===== config.mk =====
export PLATFORM = ihp-sg13g2
export DESIGN_NAME = bnn_load_sequencer
export DESIGN_NICKNAME = d
export VERILOG_FILES = /design/src/rtl/bnn_load_sequencer.sv
export SDC_FILE = /design/constraint.sdc
export NUM_CORES = 1
export LEC_CHECK = 0
export BUFFER_PORTS_ARGS = -buffer_cell sg13g2_buf_4
export CORE_MARGIN = 24
export CORE_UTILIZATION = 41
export DETAILED_ROUTE_END_ITERATION = 6
export GPL_TIMING_DRIVEN = 0
export MAX_ROUTING_LAYER = Metal4
export PLACE_DENSITY = 0.66
export SLEW_MARGIN = 20
export SYNTH_ARGS = -nofsm -noshare
export SYNTH_HDL_FRONTEND = slang
export SYNTH_SLANG_ARGS = --single-unit

===== constraint.sdc =====
create_clock -name clk -period 3.17 [get_ports clk]
set_input_delay 0.7925 -clock clk [delete_from_list [all_inputs] [get_ports clk]]
set_output_delay 0.7925 -clock clk [all_outputs]
set_load 0.05 [all_outputs]

===== src/rtl/bnn_load_sequencer.sv =====
// ---------------------------------------------------------------------------------------------
// bnn_load_sequencer
//
// Front-end controller for the 8-8-4 BNN datapath. It streams NUM_NEURONS weight bytes into
// the datapath as two nibble beats per byte (low nibble first), then schedules single
// inferences: drive the input vector, wait out the datapath latency, capture the result.
//
// Optional feature macro: BNN_LOAD_CHECKSUM_EN
//   defined   : XOR checksum of the accepted bytes is compared against chk_expected when the
//               load completes; chk_err holds the outcome until the next load or reset.
//   undefined : chk_err is tied low, chk_expected is ignored.
//
// Ports
//   clk           system clock
//   reset         synchronous active-high reset
//   cfg_start     one-cycle request to begin a full weight load
//   wr_valid      weight byte valid
//   wr_data       weight byte (bit 0 = weight bit 0)
//   wr_ready      weight byte accepted this cycle when wr_valid is high
//   bnn_clear     one-cycle pulse resetting the datapath load pointer / nibble phase
//   nib_out       nibble on the datapath weight bus
//   nib_load_en   nibble strobe to the datapath
//   load_done     one-cycle pulse after the last nibble of the last byte
//   infer_valid   inference request
//   infer_x       inference input vector
//   infer_ready   inference request accepted this cycle when infer_valid is high
//   bnn_x         input vector driven to the datapath
//   bnn_y         datapath result
//   result        captured result
//   result_valid  result holds a fresh capture
//   busy          sequencer is neither idle nor ready
//   chk_expected  expected XOR checksum of the loaded bytes
//   chk_err       checksum mismatch flag
//
// INFER_LATENCY must be at least 1.
// ---------------------------------------------------------------------------------------------
module bnn_load_sequencer #(
    parameter int unsigned NUM_NEURONS   = 12,
    parameter int unsigned INFER_LATENCY = 2
) (
    input  logic       clk,
    input  logic       reset,
    input  logic       cfg_start,
    input  logic       wr_valid,
    input  logic [7:0] wr_data,
    output logic       wr_ready,
    output logic       bnn_clear,
    output logic [3:0] nib_out,
    output logic       nib_load_en,
    output logic       load_done,
    input  logic       infer_valid,
    input  logic [7:0] infer_x,
    output logic       infer_ready,
    output logic [7:0] bnn_x,
    input  logic [7:0] bnn_y,
    output logic [7:0] result,
    output logic       result_valid,
    output logic       busy,
    input  logic [7:0] chk_expected,
    output logic       chk_err
);

    localparam int unsigned CntW  = $clog2(NUM_NEURONS) + 1;
    localparam int unsigned WaitW = (INFER_LATENCY > 1) ? $clog2(INFER_LATENCY) : 1;

    localparam logic [CntW-1:0]  LastCnt  = CntW'(NUM_NEURONS - 1);
    localparam logic [WaitW-1:0] WaitLast = WaitW'(INFER_LATENCY - 1);

    typedef enum logic [2:0] {
        StIdle,
        StClear,
        StLWait,
        StLLo,
        StLHi,
        StReady,
        StIWait,
        StICap
    } state_e;

    state_e            state_q, state_d;
    logic [CntW-1:0]   cnt_q, cnt_d;
    logic [WaitW-1:0]  wait_q, wait_d;
    logic [7:0]        byte_q, byte_d;
    logic              loaded_q, loaded_d;

    // Registered outputs; their next values are decoded from the next state so each output
    // lines up with the state it belongs to.
    logic              wr_ready_q, wr_ready_d;
    logic              bnn_clear_q, bnn_clear_d;
    logic [3:0]        nib_out_q, nib_out_d;
    logic              nib_load_en_q, nib_load_en_d;
    logic              load_done_q, load_done_d;
    logic              infer_ready_q, infer_ready_d;
    logic [7:0]        bnn_x_q, bnn_x_d;
    logic [7:0]        result_q, result_d;
    logic              result_valid_q, result_valid_d;
    logic              busy_q, busy_d;

    logic              wr_accept;
    logic              infer_accept;

    // A load request in the same cycle outranks an inference request, so ready is withdrawn
    // for that cycle to keep valid&ready an exact acceptance indication.
    assign infer_ready  = infer_ready_q & ~cfg_start;
    assign wr_accept    = wr_valid & wr_ready_q;
    assign infer_accept = infer_valid & infer_ready;

    always_comb begin
        state_d        = state_q;
        cnt_d          = cnt_q;
        wait_d         = wait_q;
        byte_d         = byte_q;
        loaded_d       = loaded_q;
        bnn_x_d        = bnn_x_q;
        result_d       = result_q;
        result_valid_d = result_valid_q;
        load_done_d    = 1'b0;

        unique case (state_q)
            StIdle, StReady: begin
                if (cfg_start) begin
                    state_d = StClear;
                end else if (infer_accept) begin
                    bnn_x_d        = infer_x;
                    result_valid_d = 1'b0;
                    wait_d         = '0;
                    state_d        = StIWait;
                end
            end
            StClear: begin
                cnt_d   = '0;
                state_d = StLWait;
            end
            StLWait: begin
                if (wr_accept) begin
                    byte_d  = wr_data;
                    state_d = StLLo;
                end
            end
            // The high beat always follows the low beat so the datapath phase stays in step.
            StLLo: begin
                state_d = StLHi;
            end
            StLHi: begin
                cnt_d = cnt_q + CntW'(1);
                if (cnt_q == LastCnt) begin
                    state_d     = StReady;
                    loaded_d    = 1'b1;
                    load_done_d = 1'b1;
                end else if (wr_accept) begin
                    byte_d  = wr_data;
                    state_d = StLLo;
                end else begin
                    state_d = StLWait;
                end
            end
            StIWait: begin
                if (wait_q == WaitLast) begin
                    state_d = StICap;
                end else begin
                    wait_d = wait_q + WaitW'(1);
                end
            end
            StICap: begin
                result_d       = bnn_y;
                result_valid_d = 1'b1;
                state_d        = loaded_q ? StReady : StIdle;
            end
            default: begin
                state_d = StIdle;
            end
        endcase

        busy_d        = !((state_d == StIdle) || (state_d == StReady));
        infer_ready_d = !busy_d;
        bnn_clear_d   = (state_d == StClear);
        nib_load_en_d = (state_d == StLLo) || (state_d == StLHi);
        // In L_HI the byte counter still holds the completed-byte count for the current byte.
        wr_ready_d    = (state_d == StLWait) || ((state_d == StLHi) && (cnt_d != LastCnt));

        if (state_d == StLLo) begin
            nib_out_d = byte_d[3:0];
        end else if (state_d == StLHi) begin
            nib_out_d = byte_d[7:4];
        end else begin
            nib_out_d = 4'h0;
        end
    end

    always_ff @(posedge clk) begin
        if (reset) begin
            state_q        <= StIdle;
            cnt_q          <= '0;
            wait_q         <= '0;
            byte_q         <= '0;
            loaded_q       <= 1'b0;
            wr_ready_q     <= 1'b0;
            bnn_clear_q    <= 1'b0;
            nib_out_q      <= '0;
            nib_load_en_q  <= 1'b0;
            load_done_q    <= 1'b0;
            infer_ready_q  <= 1'b0;
            bnn_x_q        <= '0;
            result_q       <= '0;
            result_valid_q <= 1'b0;
            busy_q         <= 1'b0;
        end else begin
            state_q        <= state_d;
            cnt_q          <= cnt_d;
            wait_q         <= wait_d;
            byte_q         <= byte_d;
            loaded_q       <= loaded_d;
            wr_ready_q     <= wr_ready_d;
            bnn_clear_q    <= bnn_clear_d;
            nib_out_q      <= nib_out_d;
            nib_load_en_q  <= nib_load_en_d;
            load_done_q    <= load_done_d;
            infer_ready_q  <= infer_ready_d;
            bnn_x_q        <= bnn_x_d;
            result_q       <= result_d;
            result_valid_q <= result_valid_d;
            busy_q         <= busy_d;
        end
    end

    assign wr_ready     = wr_ready_q;
    assign bnn_clear    = bnn_clear_q;
    assign nib_out      = nib_out_q;
    assign nib_load_en  = nib_load_en_q;
    assign load_done    = load_done_q;
    assign bnn_x        = bnn_x_q;
    assign result       = result_q;
    assign result_valid = result_valid_q;
    assign busy         = busy_q;

`ifdef BNN_LOAD_CHECKSUM_EN
    logic [7:0] acc_q, acc_d;
    logic       chk_err_q, chk_err_d;

    always_comb begin
        acc_d     = acc_q;
        chk_err_d = chk_err_q;
        if (state_q == StClear) begin
            acc_d     = '0;
            chk_err_d = 1'b0;
        end else if (wr_accept) begin
            acc_d = acc_q ^ wr_data;
        end
        // The final byte is always accepted before its L_HI cycle, so acc_q is complete here.
        if (load_done_d) begin
            chk_err_d = (acc_q != chk_expected);
        end
    end

    always_ff @(posedge clk) begin
        if (reset) begin
            acc_q     <= '0;
            chk_err_q <= 1'b0;
        end else begin
            acc_q     <= acc_d;
            chk_err_q <= chk_err_d;
        end
    end

    assign chk_err = chk_err_q;
`else
    logic unused_chk_expected;
    assign unused_chk_expected = ^chk_expected;
    assign chk_err             = 1'b0;
`endif

endmodule


==> run metrics, run 1 <==
outcome=complete, no violations; top-level I/O count=65; first-pass GRT wire length=12,400 µm; Worst path max stage delay=140 ps; post-synthesis sequential area ratio=52.6%; grt ovf=0; final instance area=5150 µm²; Routed WL per cell=22.1 µm; Metal4 WL=77 µm; core box area=8750 µm²; Tightest Pin Transition=383 ps; Worst-Skew Late Latency=230 ps; CTS tree=built; Rel. slew slack=84.7%; top-count cell post-synth=dfrbpq_1; most used cell along the critical path=buf_4; Util after Layout=58.8%; critical path data required time=2380 ps; full die area=20,900 µm²; Mean Syn Cell Area=16.5 µm²; highest net fanout along the worst path=4; CP Data Arrival Time=1050 ps; Switching Share=24.9%; Iter 0 DRT Violations=92; WS Path Type=in -> out; gr usage total=7.24%; Routability Congestion=0.645; crit end category=output port; IO Port Bufs=54; DRT Wirelength=7790 µm; antenna violations before repair=0; layout cell share with drive strength beyond 1=23.5%; largest net degree at the start of global routing=9; Synth top area share=52.6%; RSZ-0062 raised after global routing=false; crit path cell chain=buf_4 -> nor2b_1 -> buf_4; CTS root buffer=buf_4; Fmax=542 MHz; Initial Utilization=43.6%; max-fanout violation count=0; VDD IR max=3.58 mV; worst hold slack=303 ps; Post-Synthesis Cells=231; Die Ht=145 µm; Clk pwr share=17.2%; Area growth syn-to-layout=34.8%; row count=24; TritonCTS Sinks=41; startpoint types=input pin; Final ANT Viol Nets=0; Worst-path clk slew=40 ps; setup violators final=0; final hold vios=0; Post-route DRC=0; mapped cell area=3820 µm²; Metal3 WL post-DR=3850 µm; TNS Setup=0 ps; Vias=1,850; wl on Metal2=3860 µm; highest metal used=Metal4; worst min-delay path category=reg -> reg; Synth top cells by count=dfrbpq_1 (41), a21oi_1 (33), nand2_1 (29); final clock skew=10.9 ps; FILL cells=486; die width=145 µm; max-cap violations=0; sequential power share=57.7%; hold buffer count at cts=0; yosys warns=1; Vias/cell=5.24; Initial DRT Pass Iterations=4; fin crit share=58.2%; Final Max Tran Viols=0; largest cells by area after synthesis=dfrbpq_1 (53%), a21oi_1 (7.8%), nand2_1 (5.5%); fin crit period=1840 ps; P per Cell Area=269 nW/µm²; main flop type after synthesis=dfrbpq_1; CTS H-tree depth=3; Internal=1040 µW; Yosys cell types=34; FF+latch count, synth=41; largest area contributor in the netlist=dfrbpq_1; Leak=0.255 µW; net switching power=345 µW; Final HPWL DP=6180 µm; clk buf depth=2; CP max-delay cell=buf_4; # diodes=0; Comb pwr share=25.2%; Placement Cell Area=4980 µm²; NumNets Final=385; Tap Cells=0; post-CTS setup buffer count=0; Resized Gates After CTS=0; clock buffer count from CTS=9; vias in the first global route=2,033
==> layer usage <==
layer   vias up  global-route usage, %
Metal4        0                      0
Metal3       16                   9.26
Metal1     1012                      -
Metal5        -                      -
Metal2      822                   11.8
==> worst paths after layout <==
kind / from / endpoint / slack, ps / depth (start not counted)
worst min-delay path: result[4] / result[4] / 300 / 2
worst min register to register: result[4] / result[4] / 300 / 2
worst max-delay path: cfg_start / infer_ready / 1330 / 3
worst max register to register: state_q[2] / wr_ready / 1570 / 10
==> state kept, by name, indices dropped and copies added (netlist names) <==
| register | cells |
|---|---|
| bnn_clear | 1 |
| bnn_x | 8 |
| busy | 1 |
| byte_q | 4 |
| cnt_q | 5 |
| infer_ready_q | 1 |
| load_done | 1 |
| loaded_q | 1 |
| nib_load_en | 1 |
| nib_out | 4 |
| result | 8 |
| result_valid | 1 |
| state_q | 3 |
| wait_q | 1 |
| wr_ready | 1 |
==> per-stage QoR <==
stage	worst slack [ps]	instances	total power [µW]
floorplan	1270	271	1040
global placement	1330	325	1140
detailed placement	1210	337	1160
CTS	1320	353	1390
global route	1310	353	1450
finish	1330	353	1380
==> final cells by class <==
type | instances | area [µm²] | area share, %
Sequential cell | 41 | 2010 | 39.0
Multi-Input combinational cell | 168 | 1590 | 30.8
Timing Repair Buffer | 66 | 871 | 16.9
Tie cell | 42 | 305 | 5.92
Buffer | 14 | 178 | 3.45
Clock buffer | 9 | 131 | 2.54
Clock inverter | 7 | 38.1 | 0.740
Inverter | 6 | 32.7 | 0.634
==> cell families after synthesis <==
logic type	synth area share, %
XOR/XNOR	0.380
other	0.380
AND/OR/NAND/NOR	25.5
flip-flops	52.6
buffers and inverters	5.51
AO/OA/AOI/OAI	15.7
==> cell usage in the layout (no fill, tap or decap), drive strengths merged, types with 8 or more instances in the layout <==
| master | instances |
|---|---|
| nand2 | 30 |
| inv | 13 |
| a21o | 8 |
| and2 | 8 |
| nor2b | 11 |
| nand2b | 15 |
| nor2 | 14 |
| dfrbpq | 41 |
| tiehi | 41 |
| nand3 | 8 |
| buf | 89 |
| a21oi | 33 |
| o21ai | 16 |
==> worst max-delay path: cells and delay by family <==
family | cells | cell delay, ps
and+or+nand+nor | 1 | 60
buffers and inverters | 2 | 200
==> power by group through the flow <==
stage | Clock (µW) | Combinational [µW] | Sequential (µW)
CTS | 244 | 350 | 799
global placement | 0 | 336 | 807
detailed placement | 0 | 347 | 808
global route | 266 | 380 | 802
floorplan | 0 | 194 | 848
finish | 238 | 348 | 798
No activity file was read; power rests on OpenSTA's default activity.
==> run 2, diff against run 1 <==
--- a/config.mk
+++ b/config.mk
@@ -5,13 +5,14 @@
 export SDC_FILE = /design/constraint.sdc
 export NUM_CORES = 1
 export LEC_CHECK = 0
+export ABC_AREA = 1
 export BUFFER_PORTS_ARGS = -buffer_cell sg13g2_buf_4
 export CORE_MARGIN = 24
 export CORE_UTILIZATION = 41
 export DETAILED_ROUTE_END_ITERATION = 6
 export GPL_TIMING_DRIVEN = 0
 export MAX_ROUTING_LAYER = Metal4
-export PLACE_DENSITY = 0.66
+export PLACE_DENSITY = 0.67
 export SLEW_MARGIN = 20
 export SYNTH_ARGS = -nofsm -noshare
 export SYNTH_HDL_FRONTEND = slang
==> constraint.sdc (replaced) <==
create_clock -name clk -period 1.7 [get_ports clk]
set_input_delay 0.425 -clock clk [delete_from_list [all_inputs] [get_ports clk]]
set_output_delay 0.425 -clock clk [all_outputs]
set_load 0.05 [all_outputs]
==> run 2 against run 1 <==
First-iteration DRC count down 24%. Highest routed layer unchanged. Global-route usage hardly changed. Count of clock-buffer cells in the layout unchanged. Final area fell by 3.8%. Clock power rose by 82%. Combinational power grew 82%. Power increased by 87%. Non-clock buffer count fell by 5.
==> run metrics, run 2 <==
Initial DRT Pass Iterations=4 (unchanged); full die area=20,100 µm² (was 20,900 µm²); wl on Metal2=3840 µm (was 3860 µm); Routed WL per cell=20.1 µm (was 22.1 µm); Post-route DRC=0 (unchanged); Metal3 WL post-DR=3360 µm (was 3850 µm); Final ANT Viol Nets=0 (unchanged); max-cap violations=0 (unchanged); main flop type after synthesis=dfrbpq_1 (unchanged); Vias=1,740 (was 1,850); final hold vios=0 (unchanged); crit path cell chain=inv_4 -> buf_1 -> nor2_2 -> buf_2 -> nand2_2 -> nand2_1 -> nor2_1 -> nand2_1 -> nor2_2 -> nand3_1 -> nand2_1 -> nand3_1 -> nand2_1 (was buf_4 -> nor2b_1 -> buf_4); final clock skew=2.59 ps (was 10.9 ps); IO Port Bufs=55 (was 54); largest area contributor in the netlist=dfrbpq_1 (unchanged); TritonCTS Sinks=41 (unchanged); setup violators final=0 (unchanged); VDD IR max=4.52 mV (was 3.58 mV); first-pass GRT wire length=11,200 µm (was 12,400 µm); Rel. slew slack=90.3% (was 84.7%); Worst-Skew Late Latency=230 ps (about the same); Initial Utilization=42.4% (was 43.6%); yosys warns=1 (unchanged); total power=2590 µW (was 1380 µW); most frequent cells in the layout=buf_4 (66), tiehi (41), dfrbpq_1 (40), nand2_1 (35), inv_1 (33) (was buf_4 (64), dfrbpq_1 (41), tiehi (41), a21oi_1 (33), nand2_1 (29)); vias in the first global route=1,871 (was 2,033); FF+latch count, synth=41 (unchanged); Synth top area share=55.9% (was 52.6%); Worst-path clk slew=40 ps (about the same); startpoint types=flop (was input pin); Leak=0.246 µW (was 0.255 µW); highest net fanout along the worst path=8 (was 4); Routability Congestion=0.614 (was 0.645); CP max-delay cell=dfrbpq_2 (was buf_4); core box area=8490 µm² (was 8750 µm²); outcome=complete, no violations (unchanged); # diodes=0 (unchanged); clock buffer count from CTS=9 (unchanged); CP Data Arrival Time=1630 ps (was 1050 ps); antenna violations before repair=0 (unchanged); grt ovf=0 (unchanged); max-fanout violation count=0 (unchanged); clk buf depth=2 (unchanged); fin crit share=89.6%; mapped cell area=3600 µm² (was 3820 µm²); DRT Wirelength=7210 µm (was 7790 µm); TNS Setup=0 ps (unchanged); die width=142 µm (was 145 µm); Fmax=656 MHz; row count=24 (unchanged); Die Ht=142 µm (was 145 µm); Buf+Inv Stages, Crit Path=3 (was 2); RSZ-0062 raised after global routing=false (unchanged); CTS tree=built (unchanged); Tightest Pin Transition=244 ps (was 383 ps); Tap Cells=0 (unchanged); Metal4 WL=8 µm (was 77 µm); largest cells by area after synthesis=dfrbpq_1 (56%), nand2_1 (7.1%), a21oi_1 (6.6%) (was dfrbpq_1 (53%), a21oi_1 (7.8%), nand2_1 (5.5%)); top-count cell post-synth=dfrbpq_1 (unchanged); fin crit period=1520 ps; WS Path Type=reg -> reg (was in -> out); Post-Synthesis Cells=235 (was 231); Vias/cell=4.86 (was 5.24); gr usage total=7.22% (was 7.24%); Worst path max stage delay=230 ps (was 140 ps); critical path data required time=1810 ps (was 2380 ps); layout cell share with drive strength beyond 1=22.3% (was 23.5%); top-level I/O count=65 (unchanged); worst min-delay path category=reg -> reg (unchanged); P per Cell Area=522 nW/µm² (was 269 nW/µm²); Area growth syn-to-layout=37.7% (was 34.8%); commonest non-fill, non-tap cell in the layout=buf_4 (unchanged); largest net degree at the start of global routing=9 (unchanged); Final HPWL DP=5820 µm (was 6180 µm); CP top delay family=simple AND/OR/NAND/NOR gates (was buffers and inverters); Yosys cell types=24 (was 34); NumNets Final=390 (was 385); Iter 0 DRT Violations=70 (was 92); Mean Syn Cell Area=15.3 µm² (was 16.5 µm²); crit end category=flop (was output port); CTS root buffer=buf_4 (unchanged); post-synthesis sequential area ratio=55.9% (was 52.6%); Synth top cells by count=dfrbpq_1 (41), nand2_1 (35), nor2_1 (27) (was dfrbpq_1 (41), a21oi_1 (33), nand2_1 (29)); CTS H-tree depth=3 (unchanged); most used cell along the critical path=nand2_1 (was buf_4); Final Max Tran Viols=0 (unchanged)
[run 2: final cells by class]
| type | instances | area (µm²) |
|---|---|---|
| Timing Repair Buffer | 67 | 894 |
| Inverter | 29 | 167 |
| Multi-Input combinational cell | 155 | 1340 |
| Fill cell | 483 | 3540 |
| Clock inverter | 7 | 38.1 |
| Clock buffer | 9 | 131 |
| Sequential cell | 41 | 2010 |
| Buffer | 8 | 65.3 |
| Tie cell | 42 | 305 |
[run 2: kinds of logic (layout without fill, tap and decap cells)]
logic type / after synthesis / after routing / share of synthesized area, %
flip-flops: 41 / 41 / 55.9
other: 2 / 42 / 0.404
XOR/XNOR: 3 / 3 / 1.21
buffers and inverters: 37 / 120 / 6.46
AO/OA/AOI/OAI: 49 / 49 / 12.5
AND/OR/NAND/NOR: 103 / 103 / 23.6
[run 2: final timing paths]
check | start | end | slack, ps | cells past startpoint
worst min-delay path | bnn_x[4] | bnn_x[4] | 290 | 2
worst min register to register | bnn_x[4] | bnn_x[4] | 290 | 2
worst max-delay path | state_q[1] | nib_out[2] | 180 | 13
worst max register to register | state_q[1] | nib_out[2] | 180 | 13
[run 2: repair_timing]
item,CTS,global route
hold endpoints to repair,0,0
setup buffers,0,3
resized for setup,0,2
setup endpoints to repair,0,8
hold buffers,0,0
[run 2: routing by layer]
layer / share of wire [%] / global-route usage, % / vias up
Metal1: - / - / 996
Metal2: 53 / 12.6 / 740
Metal3: 47 / 8.63 / 4
Metal5: 0 / - / -
Metal4: 0.11 / 0 / 0
[run 2: worst reg2reg max path: stages (launching register included)]
cell      delay (ps)
dfrbpq_2         230
inv_4             40
buf_1            160
nor2_2            80
buf_2            130
nand2_2           50
nand2_1           70
nor2_1            70
nand2_1          110
nor2_2           160
nand3_1          130
nand2_1           70
nand3_1           70
nand2_1           50
[run 2: stage by stage]
stage               cells  area (µm²)  utilization [%]  setup slack [ps]  hold WS [ps]
floorplan             275        3890                -               376           279
global placement      330        4680             55.2              56.5           280
detailed placement    339        4750             55.9              26.3           283
CTS                   355        4920             57.9              20.8           296
global route          358        4950             58.3              33.1           311
finish                358        4950             58.3               177           293
[run 2: where the power goes]
group          internal (µW)  total [µW]  switching, µW
Combinational            231         634            404
Sequential              1470        1520           48.9
Clock                    207         432            225
Total                   1910        2590            677
==> run 3, diff against run 2 <==
--- a/config.mk
+++ b/config.mk
@@ -5,14 +5,13 @@
 export SDC_FILE = /design/constraint.sdc
 export NUM_CORES = 1
 export LEC_CHECK = 0
-export ABC_AREA = 1
 export BUFFER_PORTS_ARGS = -buffer_cell sg13g2_buf_4
 export CORE_MARGIN = 24
 export CORE_UTILIZATION = 41
 export DETAILED_ROUTE_END_ITERATION = 6
 export GPL_TIMING_DRIVEN = 0
 export MAX_ROUTING_LAYER = Metal4
-export PLACE_DENSITY = 0.67
+export PLACE_DENSITY = 0.66
 export SLEW_MARGIN = 20
 export SYNTH_ARGS = -nofsm -noshare
 export SYNTH_HDL_FRONTEND = slang
==> run 3 against run 2 <==
Clock power grew 1%. Wire length rose by 8.1%. Count of clock-buffer cells in the layout did not move. Final area rose by 4.2%. Critical endpoint is now nib_out[1]. Combinational power up 3.3%. Register-to-register slack improved by 20 ps. Sequential share of layout area fell by 1.7 points. Critical path depth shrank 4. Power shrank 0.14%. Die area grew 4.1%.
==> run metrics, run 3 (same netlist as run 1, synthesis figures left out) <==
Buf+Inv Stages, Crit Path=4 (was 3); Initial Utilization=43.6% (was 42.4%); IO Port Bufs=54 (was 55); wl on Metal2=3910 µm (was 3840 µm); net switching power=641 µW (was 677 µW); P per Cell Area=501 nW/µm² (was 522 nW/µm²); final hold vios=0 (unchanged); Iter 0 DRT Violations=90 (was 70); Worst-path clk slew=40 ps (about the same); TNS Setup=0 ps (unchanged); Final HPWL DP=6180 µm (was 5820 µm); core box area=8750 µm² (was 8490 µm²); FILL cells=487 (was 483); full die area=20,900 µm² (was 20,100 µm²); Tap Cells=0 (unchanged); total power=2580 µW (was 2590 µW); Leak=0.254 µW (was 0.246 µW); Clk pwr share=17.0% (was 16.7%); hold buffer count at cts=0 (unchanged); Final Max Tran Viols=0 (unchanged); Fmax=664 MHz (was 656 MHz); max-cap violations=0 (unchanged); final instance area=5160 µm² (was 4950 µm²); CTS H-tree depth=3 (unchanged); CP Data Arrival Time=1610 ps (was 1630 ps); vias in the first global route=2,033 (was 1,871); CTS tree=built (unchanged); NumNets Final=385 (was 390); most frequent cells in the layout=buf_4 (64), dfrbpq_1 (41), tiehi (41), a21oi_1 (33), nand2_1 (29) (was buf_4 (66), tiehi (41), dfrbpq_1 (40), nand2_1 (35), inv_1 (33)); Final ANT Viol Nets=0 (unchanged); DRT Wirelength=7800 µm (was 7210 µm); Metal3 WL post-DR=3830 µm (was 3360 µm); setup violators final=0 (unchanged); Routed WL per cell=22.1 µm (was 20.1 µm); Routability Congestion=0.645 (was 0.614); outcome=complete, no violations (unchanged); antenna violations before repair=0 (unchanged); most used cell along the critical path=buf_2 (was nand2_1); critical path data required time=1810 ps (about the same); startpoint types=flop (unchanged); WS Path Type=reg -> reg (unchanged); Tightest Pin Transition=401 ps (was 244 ps); fin crit period=1510 ps (was 1520 ps); VDD IR max=6.63 mV (was 4.52 mV); largest net degree at the start of global routing=9 (unchanged); commonest non-fill, non-tap cell in the layout=buf_4 (unchanged); CTS root buffer=buf_4 (unchanged); gr usage total=7.24% (was 7.22%); row count=24 (unchanged); Initial DRT Pass Iterations=4 (unchanged); Metal4 WL=66 µm (was 8 µm); top-level I/O count=65 (unchanged); Switching Share=24.8% (was 26.2%); Rel. slew slack=84.0% (was 90.3%); fin crit share=88.6% (was 89.6%); sequential power share=57.6% (was 58.8%); Worst-Skew Late Latency=230 ps (about the same); Post-route DRC=0 (unchanged); Internal=1940 µW (was 1910 µW); CP top delay family=simple AND/OR/NAND/NOR gates (unchanged); clock buffer count from CTS=9 (unchanged); Die Ht=145 µm (was 142 µm); Placement Cell Area=4980 µm² (was 4750 µm²); RSZ-0062 raised after global routing=false (unchanged); grt ovf=0 (unchanged); first-pass GRT wire length=12,400 µm (was 11,200 µm); final clock skew=10.2 ps (was 2.59 ps); Worst path max stage delay=220 ps (was 230 ps); Comb pwr share=25.4% (was 24.5%); Vias=1,849 (was 1,740); crit end category=flop (unchanged); TritonCTS Sinks=41 (unchanged); clk buf depth=2 (unchanged); die width=145 µm (was 142 µm); Vias/cell=5.24 (was 4.86); max-fanout violation count=0 (unchanged); crit path cell chain=buf_4 -> buf_1 -> and3_1 -> buf_2 -> buf_2 -> nand2_1 -> and4_2 -> nor3_2 -> a21o_1 (was inv_4 -> buf_1 -> nor2_2 -> buf_2 -> nand2_2 -> nand2_1 -> nor2_1 -> nand2_1 -> nor2_2 -> nand3_1 -> nand2_1 -> nand3_1 -> nand2_1); layout cell share with drive strength beyond 1=24.4% (was 22.3%); Util after Layout=58.9% (was 58.3%); highest net fanout along the worst path=8 (unchanged); # diodes=0 (unchanged); worst min-delay path category=reg -> reg (unchanged); Area growth syn-to-layout=35.1% (was 37.7%); CP max-delay cell=dfrbpq_1 (was dfrbpq_2)
-- run 3: area by class of cell --
cell class	instances	area (µm²)	share of cell area (%)
tie	42	305	5.91
buffer	14	178	3.45
inverter	6	32.7	0.633
multi-input combinational	168	1590	30.8
timing repair buffer	66	875	17.0
clock inverter	7	38.1	0.739
clock buffer	9	131	2.53
sequential	41	2010	38.9
-- run 3: timing repair --
item,CTS,global route
setup buffers,0,0
gates resized for setup,0,3
setup endpoints to repair,0,10
-- run 3: path summary, 6_finish.rpt --
kind | to | depth (start not counted) | slack, ps | startpoint
worst min register to register | result[4] | 2 | 300 | result[4]
worst max register to register | nib_out[1] | 9 | 190 | state_q[0]
worst min-delay path | result[4] | 2 | 300 | result[4]
worst max-delay path | nib_out[1] | 9 | 190 | state_q[0]
-- run 3: routing by layer --
layer	track usage, %	share of wire, %
Metal2	11.8	50
Metal3	9.26	49
Metal4	0	0.85
Metal5	-	0
-- run 3: worst min-delay path, cell delays in order (launching register included) --
cell and delay (ps):
dfrbpq_1 190, nand2_1 40, a21oi_1 50
-- run 3: power by group through the flow --
stage | clock network [µW] | logic [µW] | registers [µW]
after CTS | 456 | 652 | 1490
final | 438 | 655 | 1490
after global routing | 497 | 713 | 1490
after detailed placement | 0 | 648 | 1510
after floorplan | 0 | 362 | 1580
after global placement | 0 | 626 | 1510
-- run 3: per-stage QoR --
stage | worst slack [ps] | hold slack (ps) | instances
finish | 193 | 303 | 353
global route | 52.4 | 299 | 353
CTS | 108 | 307 | 353
detailed placement | 104 | 294 | 337
global placement | 249 | 290 | 325
floorplan | 483 | 278 | 271
